--- src/rtl/salsa20_keystream_ctrl.sv ---
// Salsa20 block sequencer and keystream XOR stage for a valid/ready byte stream.
// Define SALSA20_KEY128_EN to add the key128 input (16-byte key expansion).
module salsa20_keystream_ctrl #(
  parameter int unsigned DOUBLE_ROUNDS = 10
) (
  input  logic        clk,
  input  logic        rst,
  input  logic        init,
  input  logic [7:0]  key [0:31],
  input  logic [7:0]  nonce [0:7],
  input  logic [63:0] ctr_init,
`ifdef SALSA20_KEY128_EN
  input  logic        key128,
`endif
  output logic        hash_start,
  output logic [3:0]  hash_rounds,
  output logic [7:0]  hash_x [0:63],
  input  logic        hash_valid,
  input  logic [7:0]  hash_z [0:63],
  input  logic        din_valid,
  output logic        din_ready,
  input  logic [7:0]  din,
  output logic        dout_valid,
  input  logic        dout_ready,
  output logic [7:0]  dout,
  output logic [63:0] block_ctr,
  output logic        busy
);

  typedef enum logic [1:0] {IDLE, START, WAIT, STREAM} state_t;

  state_t      state, state_next;
  logic [7:0]  key_r [0:31];
  logic [7:0]  nonce_r [0:7];
  logic [7:0]  ks [0:63];
  logic [5:0]  idx;
  logic        accept;
  logic        last;
  logic        k16;
  logic [31:0] c0, c1, c2, c3;

`ifdef SALSA20_KEY128_EN
  logic key128_r;
  assign k16 = key128_r;
`else
  assign k16 = 1'b0;
`endif

  assign hash_rounds = 4'(DOUBLE_ROUNDS);
  assign hash_start  = (state == START);
  assign busy        = (state != IDLE);
  assign din_ready   = (state == STREAM) && (!dout_valid || dout_ready);
  assign accept      = din_valid && din_ready;
  assign last        = (idx == 6'd63);

  // Hash input block: 16 little-endian words built from the latched key material.
  always_comb begin
    c0 = 32'h61707865;
    c1 = k16 ? 32'h3120646e : 32'h3320646e;
    c2 = k16 ? 32'h79622d36 : 32'h79622d32;
    c3 = 32'h6b206574;
    for (int unsigned i = 0; i < 4; i++) begin
      hash_x[i]      = c0[8*i +: 8];
      hash_x[20 + i] = c1[8*i +: 8];
      hash_x[40 + i] = c2[8*i +: 8];
      hash_x[60 + i] = c3[8*i +: 8];
    end
    for (int unsigned i = 0; i < 16; i++) begin
      hash_x[4 + i]  = key_r[i];
      hash_x[44 + i] = k16 ? key_r[i] : key_r[16 + i];
    end
    for (int unsigned i = 0; i < 8; i++) begin
      hash_x[24 + i] = nonce_r[i];
      hash_x[32 + i] = block_ctr[8*i +: 8];
    end
  end

  always_ff @(posedge clk) begin
    if (rst) state <= IDLE;
    else     state <= state_next;
  end

  always_comb begin
    state_next = state;
    case (state)
      IDLE:    state_next = IDLE;
      START:   state_next = WAIT;
      WAIT:    if (hash_valid) state_next = STREAM;
      STREAM:  if (accept && last) state_next = START;
      default: state_next = IDLE;
    endcase
    if (init) state_next = START;
  end

  // init outranks a same-cycle byte acceptance, so that beat is dropped.
  always_ff @(posedge clk) begin
    if (rst) begin
      idx        <= '0;
      dout_valid <= 1'b0;
      dout       <= '0;
      block_ctr  <= '0;
    end else if (init) begin
      key_r      <= key;
      nonce_r    <= nonce;
      block_ctr  <= ctr_init;
      idx        <= '0;
      dout_valid <= 1'b0;
`ifdef SALSA20_KEY128_EN
      key128_r   <= key128;
`endif
    end else begin
      if (state == WAIT && hash_valid) begin
        ks  <= hash_z;
        idx <= '0;
      end
      if (accept) begin
        dout       <= din ^ ks[idx];
        dout_valid <= 1'b1;
        idx        <= idx + 6'd1;
        if (last) block_ctr <= block_ctr + 64'd1;
      end else if (dout_ready) begin
        dout_valid <= 1'b0;
      end
    end
  end

endmodule
--- config.mk ---
export PLATFORM = asap7
export DESIGN_NAME = salsa20_keystream_ctrl
export DESIGN_NICKNAME = d
export VERILOG_FILES = /design/src/rtl/salsa20_keystream_ctrl.sv
export SDC_FILE = /design/constraint.sdc
export NUM_CORES = 1
export LEC_CHECK = 0
export ABC_AREA = 1
export BUFFER_PORTS_ARGS = -buffer_cell BUFx2_ASAP7_75t_R
export CAP_MARGIN = 10
export CORE_AREA = 1.5 1.5 50 50.2
export CORNER = WC
export CTS_CLUSTER_SIZE = 12
export DETAILED_ROUTE_END_ITERATION = 16
export DIE_AREA = 0 0 51.5 51.7
export MAX_ROUTING_LAYER = M5
export SYNTH_ARGS = -nofsm -noshare
export SYNTH_HDL_FRONTEND = slang
export SYNTH_SLANG_ARGS = --single-unit
--- constraint.sdc ---
# times in ps, capacitances in fF
create_clock -name clk -period 1275 [get_ports clk]
set_clock_uncertainty 5 [all_clocks]
set_input_delay 255 -clock clk [delete_from_list [all_inputs] [get_ports clk]]
set_output_delay 255 -clock clk [all_outputs]
set_load 3 [all_outputs]
# After elaboration in Yosys (flattened, before gate mapping)
# Cells that the tools add are included.
[op_classes]
add_sub_neg = 2
n_mul = 0
n_div = 0
magnitude_cmp = 1
eq_ne = 8
shift = 0
mux = 14
bitwise = 4
n_reduce_logical = 19
[ops]
columns = ["op", "n"]
rows = [
  ["$mux 64", 3],
  ["$add 64x1->64 const B", 1],
  ["$bmux 8 s6", 1],
  ["$mux 8", 2],
  ["$mux 6", 2],
  ["$reduce_and 2->1", 5],
  ["$reduce_bool 2->1", 5],
  ["$pmux 2 s4", 1],
  ["$xor 8x8->8", 1],
  ["$ge 7x7->1 const B", 1],
  ["$not 6->7", 1],
  ["$add 6x1->6 const B", 1],
  ["$eq 6x6->1 const B", 1],
  ["$eq 2x2->1 const B", 2],
  ["$logic_and 1x1->1", 4],
  ["$mux 2", 2],
  ["$mux 1", 3],
  ["$ne 3x2->1 const B", 1],
  ["$ne 3x3->1 const B", 1],
  ["$reduce_and 3->1", 1],
  ["$eq 2x1->1 const B", 1],
  ["$logic_not 2->1", 1],
  ["$ne 2x1->1 const B", 1],
  ["$ne 2x2->1 const B", 1],
  ["other kinds (4)", 5],
]
[word_totals]
ff_bits = 913
latch_bits = 0
ram_bits = 0
rom_bits = 0
input_bits = 910
output_inout_bits = 592
n_memories = 0

# Longest topological paths before layout
# Gate-level depths: netlist of the first run.
[depth]
depth_word = 8
depth_mapped = 14

# Least setup slack after synthesis of the first run
# OpenSTA, ideal clock, no wires.
[synth_timing]
path_type = "input -> register"
startpoint = "input dout_ready"
endpoint = "register block_ctr[20]"
setup_ps = 28.3
arrival_ps = 638.4
slack_ps = 603.3
path_stages = 9
cell_sequence = "NOR2x1 NOR3x1 NAND2x1 OR3x2 NAND2x2 BUFx2 OA21x2 OA21x2 OA21x2"
[synth_between]
elab_chain_len = 5
[synth_lines]
columns = ["item", "line_no", "text"]
rows = [
  ["from (decl)", "24", "input logic dout_ready,"],
  ["$logic_or 1x1->1", "52", "assign din_ready = (state == STREAM) && (!dout_valid || dout_ready);"],
  ["$logic_and 1x1->1", "52", ""],
  ["via din_ready", "21", "output logic din_ready,"],
  ["$logic_and 1x1->1", "53", "assign accept = din_valid && din_ready;"],
  ["$reduce_bool 2->1 (no line)", "--", ""],
  ["$reduce_and 2->1 (no line)", "--", ""],
  ["to (signal assigned)", "105", "block_ctr <= ctr_init;"],
  ["to (signal assigned)", "120", "if (last) block_ctr <= block_ctr + 64'd1;"],
  ["to (decl)", "26", "output logic [63:0] block_ctr,"],
]
# The timed path passes the listed nets, and every way through them passes these cells.
# A chain may end at the register's enable or synchronous reset.

# Worst setup path in the final report of the first run
[layout_timing]
startpoint = "register idx[2]"
endpoint = "register block_ctr[50]"
[layout_between]
elab_chain_len = 3
[layout_lines]
columns = ["item", "line_no", "text"]
rows = [
  ["from (decl)", "36", "logic [5:0] idx;"],
  ["from (signal assigned)", "119", "idx <= idx + 6'd1;"],
  ["$eq 6x6->1", "54", "assign last = (idx == 6'd63);"],
  ["$reduce_bool 2->1 (no line)", "--", ""],
  ["$reduce_and 2->1 (no line)", "--", ""],
]
# No other way between the ends.

==> results of run 1 <==
[layer usage]
layer  vias up  track usage  wire length, um
M1       19510            -                -
M2       27030       0.2201             8614
M3        3349       0.1870            10040
M4         994      0.04336             2770
M5           0      0.05024             2048
M6           0            -                0
M7           -            -                0
[worst paths after layout]
kind,to,slack [ps]
worst max register to register,block_ctr[50]$_SDFFE_PP0P_,225
worst min-delay path,block_ctr[2]$_SDFFE_PP0P_,86
worst max-delay path,block_ctr[50]$_SDFFE_PP0P_,225
worst min register to register,block_ctr[2]$_SDFFE_PP0P_,86
[through the flow]
step,hold slack [ps],util,setup WS [ps],cell area [um^2]
6_report,86.34,0.3381,224.9,791.5
5_1_grt,88.13,0.3381,179.7,791.5
4_1_cts,86.23,0.3381,218.8,791.5
3_5_place_dp,83.03,0.3208,230.8,751.0
3_3_place_gp,82.15,0.3208,245.4,751.0
2_1_floorplan,78.16,-,603.3,671.5
[flip-flops by register name (all words and copies together) (netlist names)]
signal,cells
ks,512
hash_x,192
key_r,128
block_ctr,64
dout,8
idx,6
state,2
dout_valid,1
[cell families after synthesis]
| logic type | after synthesis | share of synthesized area |
|---|---|---|
| AOI/OAI and AO/OA | 1738 | 0.2682 |
| and+or+nand+nor | 1642 | 0.2197 |
| buffers and inverters | 1227 | 0.1070 |
| xor gates and xnor gates | 21 | 0.005059 |
| DFF | 913 | 0.3999 |
| other | 2 | 0.0001314 |
[where the power goes]
group | switching [uW] | internal [uW]
Sequential | 101 | 870
Clock | 271 | 542
Combinational | 250 | 253
[final cells by class]
cell class                 instances  area (um^2)
clock buffer                      98        38.58
inverter                         676        29.95
timing repair buffer            1446        107.5
clock inverter                     5        1.925
tie                              132        5.774
multi-input combinational       3401        328.3
fill                           11210         1550
tap                              448        13.06
sequential                       913        266.4
[cells in the final DEF (no fill, tap or decap), types with 10 or more instances in the layout]
cell and count:
OA21x2 53, XOR2x2 21, AOI21x1 331, TIEHIx1 58, OAI21x1 384, TIELOx1 74
BUFx5 19, AO21x1 897, BUFx6f 14, BUFx3 12, BUFx24 80, AOI22x1 34
AND3x1 59, BUFx2 1408, OA211x2 10, NOR2x1 1241, INVx1 668, NOR3x1 14
AND2x2 35, DFFHQNx1 907, NAND2x1 216, OR4x1 35, NAND3x1 11
==> flow_summary.json, run 1 <==
{
  "outcome": "completed",
  "clk_pin_slew_worst_paths_ps": 19,
  "final_nets": 7566,
  "drc": 0,
  "yosysTopAreaCell": "DFFHQNx1",
  "dieArea_mm2": 0.002663,
  "start_kind": "register",
  "fmax_mhz": 952.2,
  "worstRegToRegCells": 10,
  "cts_root_buf": "BUFx16f",
  "min_from": "block_ctr[2]$_SDFFE_PP0P_",
  "grt_pass1_vias": 46130,
  "synth_seq_cells": 913,
  "final_max_slew_viol_count": 0,
  "synth-seq-area-share": 0.3999,
  "synth_most_common_cell": "NOR2x1",
  "drive_gt1_frac": 0.2557,
  "gp_congestion": 0.6392,
  "synth-async-reset-ratio": 0,
  "antenna_cells": 0,
  "yosysWarnings": 1,
  "drt_iter0_drc": 1264,
  "min_path_cells": 1,
  "r2r_start": "idx[2]$_SDFFE_PP0P_",
  "ys.flop_type": "DFFHQNx1",
  "cp_num_cells": 10,
  "track_usage": 0.1318,
  "syn-instance-count": 5543,
  "slowest_delay_ps": 186,
  "cts_tree": "done",
  "netlist_area_um2": 665.8,
  "setup_viol": 0,
  "dpl.hpwl_mm": 18.96,
  "rsz0062_at_grt": "no",
  "boundaryPins": 1502,
  "htree_num_levels": 3,
  "cp_slowest_cell": "DFFHQNx3",
  "hold_violations": 0,
  "die_h_um": 51.70,
  "crit_path_end_kind": "register",
  "layout_min_cycle_time_ps": 1050,
  "crit_fanout": 48,
  "clock_latency_ps": 136,
  "critPathLaunch": "idx[2]$_SDFFE_PP0P_",
  "cts_made_buffers": 86,
  "clock-sinks": 913,
  "tns_ps": 0,
  "worst_pin_slew_ps": 289.7,
  "report.power.total_uw": 2296,
  "clock_path_buffers": 3,
  "worstPathCellList": "INVx6, AND3x2, NAND2x1, OR3x2, NAND2x2, INVx3, BUFx2, AO21x1, AO21x1, AOI21x1",
  "worstPathRequired_ps": 1372,
  "syn2layout_area_growth_pct": 18.88,
  "grt_pass1_wl_mm": 32.16,
  "firstDrtPassIters": 5,
  "power.ir.vdd_worst_mv": 2.297,
  "avgSynthCellArea_um2": 0.1201,
  "min_period_over_period": 0.8236,
  "ctsResizeCount": 0,
  "num_rows": 179,
  "path_common_cell": "AO21x1",
  "maxCapViolations": 0,
  "cp.arrival_ps": 1148,
  "start_util": 0.2844,
  "drt-total-wl_mm": 23.48,
  "powerDensity_mw_per_mm2": 2901,
  "synthTopCellsByArea": "DFFHQNx1 (40%), NOR2x1 (16%), AO21x1 (12%)",
  "vias_per_cell": 7.147,
  "path_delay_family": "buffers and inverters",
  "vias": 50880,
  "grt_max_degree": 99,
  "die_x_um": 51.50,
  "synth_commonest_cells": "NOR2x1 (1243), DFFHQNx1 (913), AO21x1 (897)",
  "timing.slew.headroom": 0.09473,
  "gr-total-overflow": 0,
  "fp.coreArea_mm2": 0.002341,
  "drtAntennaViolNets": 0,
  "setup.worst_path.class": "reg -> reg",
  "ys_types": 38,
  "wl_per_cell_um": 3.298,
  "stdcell_count": 7119,
  "cp.buffers_inverters": 3,
  "holdCritPathClass": "reg -> reg",
  "dp.cells": 7016,
  "synth_top_area_share": 0.3999,
  "cts_setup_buffers": 0,
  "io_buffers": 1369,
  "power_leakage_uw": 9.173,
  "holdBufCountCts": 0
}
(Power assumes the default switching activity.)
==> run 2, diff against run 1 <==
Settings changed: ABC_AREA 1 to 0, CORE_AREA 1.5 1.5 50 50.2 to 1.5 1.5 49.3 49.5, DIE_AREA 0 0 51.5 51.7 to 0 0 50.8 51.
Clock period 1275 ps to 1060 ps, I/O delays scaled along.
==> flow_summary.json, run 2 <==
{
  "clock_latency_ps": 140,
  "power_frac_clock": 0.364,
  "drc": 0,
  "crit_path_end_kind": "register",
  "hold_path_end": "dout[1]$_SDFFE_PP0P_",
  "power_frac_seq": 0.426,
  "synth-async-reset-ratio": 0,
  "m3_length_mm": 10.41,
  "min_path_cells": 1,
  "drt-total-wl_mm": 22.87,
  "drive_gt1_frac": 0.3469,
  "worstPathRequired_ps": 1159,
  "synth_top_area_share": 0.4581,
  "min_from": "dout[1]$_SDFFE_PP0P_",
  "fmax_mhz": 1221,
  "netlist_area_um2": 581.2,
  "fillers": 10530,
  "placed_cell_area_um2": 668.7,
  "cp_slowest_cell": "DFFHQNx3",
  "cts_root_buf": "BUFx16f",
  "worstPathCellList": "OR3x1, OR3x1, OR3x1, BUFx2, OR2x2, OR5x1, XNOR2x2, OA21x2, NOR2x1",
  "fp.coreArea_mm2": 0.002281,
  "wl_per_cell_um": 3.661,
  "drt_iter0_drc": 1123,
  "slowest_delay_ps": 167,
  "vias": 45480,
  "stdcell_count": 6245,
  "gp_congestion": 0.6507,
  "start_kind": "register",
  "clock_path_buffers": 3,
  "gr-total-overflow": 0,
  "synthTopCellsByArea": "DFFHQNx1 (46%), AO21x1 (17%), NOR2x1 (13%)",
  "timing.rr.end": "block_ctr[33]$_SDFFE_PP0P_",
  "tns_ps": 0,
  "power_leakage_uw": 8.373,
  "layout_common_cells": "BUFx2 (1417), AO21x1 (1100), DFFHQNx1 (910), NOR2x1 (864), INVx1 (426)",
  "swShare": 0.2519,
  "largest_register_ffs": 512,
  "layout_min_cycle_time_ps": 818.7,
  "grt_pass1_wl_mm": 30.35,
  "clock-sinks": 913,
  "cp.arrival_ps": 917,
  "yosysWarnings": 1,
  "synthAdderAreaFrac": 0,
  "crit_fanout": 26,
  "synth_compound_area_frac": 0.2210,
  "powerDensity_mw_per_mm2": 3771,
  "wl_m2_mm": 8.027,
  "hold_violations": 0,
  "final_nets": 6696,
  "yosys.area_share.simple": 0.2095,
  "vias_per_cell": 7.283,
  "synth_comb_area_leader": "compound AO/OA/AOI/OAI gates",
  "top_register": "ks",
  "boundaryPins": 1502,
  "cts_setup_buffers": 0,
  "outcome": "completed",
  "p_int_uw": 1992,
  "setup.worst_path.class": "reg -> reg",
  "dieArea_mm2": 0.002591,
  "final_common_cell": "BUFx2",
  "top_layer": "M5",
  "rsz0062_at_grt": "no",
  "cts_tree": "done",
  "power.ir.vdd_worst_mv": 1.803,
  "path_common_cell": "OR3x1",
  "maxCapViolations": 0,
  "drtAntennaViolNets": 0,
  "synth_most_common_cell": "AO21x1",
  "synth_commonest_cells": "AO21x1 (1100), DFFHQNx1 (913), NOR2x1 (864)",
  "die_h_um": 51,
  "cp.buffers_inverters": 1,
  "final_cell_area_um2": 709.0,
  "io_buffers": 1369,
  "num_rows": 177,
  "ys.flop_type": "DFFHQNx1",
  "final_max_slew_viol_count": 0,
  "syn-instance-count": 4644,
  "r2r_start": "idx[0]$_SDFFE_PP0P_",
  "firstDrtPassIters": 4,
  "setup_viol": 0,
  "track_usage": 0.1309,
  "cts_made_buffers": 86,
  "dpl.hpwl_mm": 18.74,
  "netSwitchingPower_uw": 673.5,
  "holdBufCountCts": 0,
  "htree_num_levels": 3,
  "path_delay_family": "simple AND/OR/NAND/NOR gates",
  "dp.cells": 6141,
  "holdCritPathClass": "reg -> reg",
  "antenna_cells": 0,
  "start_util": 0.2548,
  "worst_pin_slew_ps": 274.2,
  "synth-seq-area-share": 0.4581,
  "timing.slew.headroom": 0.1432,
  "worstRegToRegCells": 9,
  "grt_max_degree": 95,
  "ys_types": 34,
  "ctsResizeCount": 0,
  "syn2layout_area_growth_pct": 21.99,
  "yosysTopAreaCell": "DFFHQNx1",
  "pwr-share-comb": 0.210,
  "min_period_over_period": 0.7724,
  "synth_xor_area_frac": 0.01387,
  "avgSynthCellArea_um2": 0.1251,
  "synth_seq_cells": 913,
  "grt_pass1_vias": 40470,
  "regToRegSetupSlack_ps": 241,
  "die_x_um": 50.80,
  "clk_pin_slew_worst_paths_ps": 20,
  "wl_m4_mm": 2.726
}
[run 2: logic make-up after synthesis]
family                 count (synthesis)
AO/OA/AOI/OAI                       1358
XOR/XNOR                              50
AND/OR/NAND/NOR                     1373
buffers and inverters                948
other                                  2
flip-flops                           913
[run 2: layout make-up]
type,instances,area (um^2),area share
Timing Repair Buffer,1442,106.5,0.1502
Tap cell,443,12.92,0.01822
Clock buffer,99,38.32,0.05404
Multi-Input combinational cell,2781,258.3,0.3643
Inverter,430,18.91,0.02667
Clock inverter,5,1.954,0.002756
Tie cell,132,5.774,0.008143
Sequential cell,913,266.3,0.3756
[run 2: stage by stage]
| stage | setup slack (ps) | total power [uW] | hold WS (ps) | utilization |
|---|---|---|---|---|
| after floorplan | 366.6 | 1563 | 69.39 | - |
| after global placement | 240.7 | 1721 | 72.71 | 0.2931 |
| after detailed placement | 242.4 | 1722 | 72.50 | 0.2931 |
| after CTS | 241.0 | 2687 | 73.08 | 0.3108 |
| after global routing | 221.9 | 2749 | 75.93 | 0.3108 |
| final | 241.3 | 2674 | 73.80 | 0.3108 |
[run 2: how the worst max path moves through the flow]
stage                        start                    endpoint  cells after the start  slack [ps]
2_1_floorplan           dout_ready  block_ctr[25]$_SDFFE_PP0P_                     10         367
3_3_place_gp            dout_ready  block_ctr[33]$_SDFFE_PP0P_                     10         241
3_5_place_dp            dout_ready  block_ctr[33]$_SDFFE_PP0P_                     10         242
4_1_cts        idx[0]$_SDFFE_PP0P_  block_ctr[33]$_SDFFE_PP0P_                      9         241
5_1_grt        idx[0]$_SDFFE_PP0P_  block_ctr[33]$_SDFFE_PP0P_                      9         222
6_report       idx[0]$_SDFFE_PP0P_  block_ctr[33]$_SDFFE_PP0P_                      9         241
[run 2: power groups by stage]
| stage | sequential (uW) | clock [uW] | combinational [uW] |
|---|---|---|---|
| detailed placement | 1160 | 0 | 563 |
| global placement | 1160 | 0 | 562 |
| floorplan | 1140 | 0 | 421 |
| CTS | 1140 | 982 | 566 |
| finish | 1140 | 973 | 563 |
| global route | 1150 | 1010 | 591 |
[run 2: per-layer routing]
layer  vias to the layer above  track usage
M6                           0            -
M2                       24080       0.2071
M3                        3445       0.1980
M7                           -            -
M1                       17020            -
M5                           0      0.04429
M4                         939      0.04469
==> run 3, diff against run 2 <==
Settings changed: ABC_AREA 0 to 1, CORE_AREA 1.5 1.5 49.3 49.5 to 1.5 1.5 49.7 49.9, DIE_AREA 0 0 50.8 51 to 0 0 51.2 51.4.
Clock period 1060 ps to 657 ps, I/O delays scaled along.
==> flow_summary.json, run 3 (synthesis gave the netlist of run 1 again) <==
{
  "drt_iter0_drc": 1136,
  "outcome": "completed",
  "worst_pin_slew_ps": 303.7,
  "setup_viol": 0,
  "boundaryPins": 1502,
  "dp.cells": 7111,
  "track_usage": 0.1394,
  "stdcell_count": 7307,
  "path_delay_family": "compound AO/OA/AOI/OAI gates",
  "drtAntennaViolNets": 0,
  "r2r_start": "idx[0]$_SDFFE_PP0P_",
  "vias": 52060,
  "fmax_mhz": 1586,
  "power_leakage_uw": 9.596,
  "slowest_delay_ps": 134,
  "htree_num_levels": 3,
  "die_x_um": 51.20,
  "grt_pass1_vias": 47370,
  "path_common_cell": "AOI21x1",
  "clk_pin_slew_worst_paths_ps": 19,
  "worstRegToRegCells": 12,
  "cts_root_buf": "BUFx16f",
  "timing.slew.headroom": 0.05092,
  "crit_fanout": 37,
  "min_path_cells": 2,
  "drive_gt1_frac": 0.2765,
  "maxCapViolations": 0,
  "final_common_cell": "BUFx2",
  "worstPathRequired_ps": 770,
  "cts_setup_buffers": 0,
  "largest_register_ffs": 512,
  "vias_per_cell": 7.125,
  "layout_common_cells": "BUFx2 (1520), NOR2x1 (1241), DFFHQNx1 (907), AO21x1 (897), INVx1 (667)",
  "dpl.hpwl_mm": 20.42,
  "clock_path_buffers": 3,
  "clock_latency_ps": 142,
  "cts_tree": "done",
  "holdCritPathClass": "in -> reg",
  "start_util": 0.2876,
  "setup.worst_path.class": "reg -> reg",
  "powerDensity_mw_per_mm2": 5498,
  "crit_path_end_kind": "register",
  "ff_latch_area_um2": 266.4,
  "antenna_cells": 0,
  "multiInputGateArea_um2": 328.3,
  "tns_ps": 0,
  "min_from": "key[231]",
  "fp.coreArea_mm2": 0.002315,
  "gr-total-overflow": 0,
  "clock-sinks": 913,
  "cts_made_buffers": 86,
  "power.ir.vdd_worst_mv": 3.270,
  "grt_max_degree": 78,
  "timing.rr.end": "dout[0]$_SDFFE_PP0P_",
  "hold_violations": 0,
  "drt-total-wl_mm": 24.60,
  "drc": 0,
  "wl_per_cell_um": 3.366,
  "start_kind": "register",
  "cp_slowest_cell": "DFFHQNx3",
  "layout_min_cycle_time_ps": 630.5,
  "cp.buffers_inverters": 3,
  "worstPathCellList": "BUFx3, BUFx12f, NAND2x1, AOI21x1, INVx1, AOI21x1, OAI21x1, AOI21x1, OAI21x1, AOI21x1, OAI21x1, AOI21x1",
  "die_h_um": 51.40,
  "io_buffers": 1369,
  "final_nets": 7755,
  "rsz0062_at_grt": "no",
  "regToRegSetupSlack_ps": 27,
  "fillers": 10860,
  "num_rows": 178,
  "gp_congestion": 0.6617,
  "min_period_over_period": 0.9596,
  "final_max_slew_viol_count": 0,
  "grt_pass1_wl_mm": 33.38,
  "top_register": "ks",
  "firstDrtPassIters": 4,
  "syn2layout_area_growth_pct": 21.36,
  "dieArea_mm2": 0.002632,
  "hold_path_end": "hash_x[455]$_DFFE_PP_",
  "cp.arrival_ps": 743
}
-- run 3: cell types whose count changed in the layout (fill, tap and decap cells not counted), sizes merged, moves of 168 or more --
cell | previous run | this run
AND2 | 265 | 35
AO21 | 1100 | 897
AOI21 | 3 | 331
BUF | 1541 | 1732
INV | 431 | 677
NAND2 | 49 | 217
NOR2 | 864 | 1244
OAI21 | 18 | 384
-- run 3: layer usage --
metal	vias up	routed length [um]	share of wire	GRT usage
M3	3518	10450	0.42	0.1959
M5	0	2331	0.095	0.06099
M2	27730	8817	0.36	0.2289
M6	0	0	0	-
M7	-	0	0	-
M1	19890	-	-	-
M4	923	3002	0.12	0.04523
-- run 3: area by class of cell --
cell class | instances | share of cell area
well taps | 446 | 0.01610
inverters | 676 | 0.03708
tie cells | 132 | 0.007145
multi-input cells | 3401 | 0.4063
flip-flops and latches | 913 | 0.3297
clock inverters | 7 | 0.003067
repair buffers | 1635 | 0.1543
clock buffers | 97 | 0.04625
-- run 3: worst register-to-register path: stages, from the launching register on --
cell and delay, ps:
DFFHQNx3 134, BUFx3 65, BUFx12f 81, NAND2x1 64
AOI21x1 36, INVx1 27, AOI21x1 20, OAI21x1 38
AOI21x1 22, OAI21x1 47, AOI21x1 32, OAI21x1 25
AOI21x1 17
-- run 3: how the worst max path moves through the flow --
stage	start	end	slack [ps]	depth (start not counted)
floorplan	dout_ready	block_ctr[20]$_SDFFE_PP0P_	109	9
global placement	idx[1]$_SDFFE_PP0P_	dout[0]$_SDFFE_PP0P_	29	11
detailed placement	idx[0]$_SDFFE_PP0P_	dout[3]$_SDFFE_PP0P_	31	12
CTS	idx[1]$_SDFFE_PP0P_	dout[5]$_SDFFE_PP0P_	19	11
global route	idx[0]$_SDFFE_PP0P_	dout[0]$_SDFFE_PP0P_	3	11
finish	idx[0]$_SDFFE_PP0P_	dout[0]$_SDFFE_PP0P_	27	12
-- run 3: per-stage QoR --
step                hold slack [ps]    util  setup WS [ps]  instance area [um^2]  total power (uW)
floorplan                     78.16       -          108.9                 671.5              2649
global placement              81.27  0.3288          29.04                 761.2              2918
detailed placement            81.85  0.3288          31.21                 761.2              2921
CTS                         0.01522  0.3489          18.68                 807.8              4463
global route                  7.093  0.3490          2.889                 808.0              4570
finish                        22.13  0.3490          26.55                 808.0              4442
-- run 3: power by group --
part	switching [uW]	internal, uW	total (uW)
registers	207	1690	1900
logic	496	499	1000
clock network	523	1020	1540
-- run 3: what timing repair did --
item	in CTS	in global routing
hold buffers	92	0
setup endpoints to repair	0	3
hold endpoints to repair	92	0
gates resized for setup	0	11
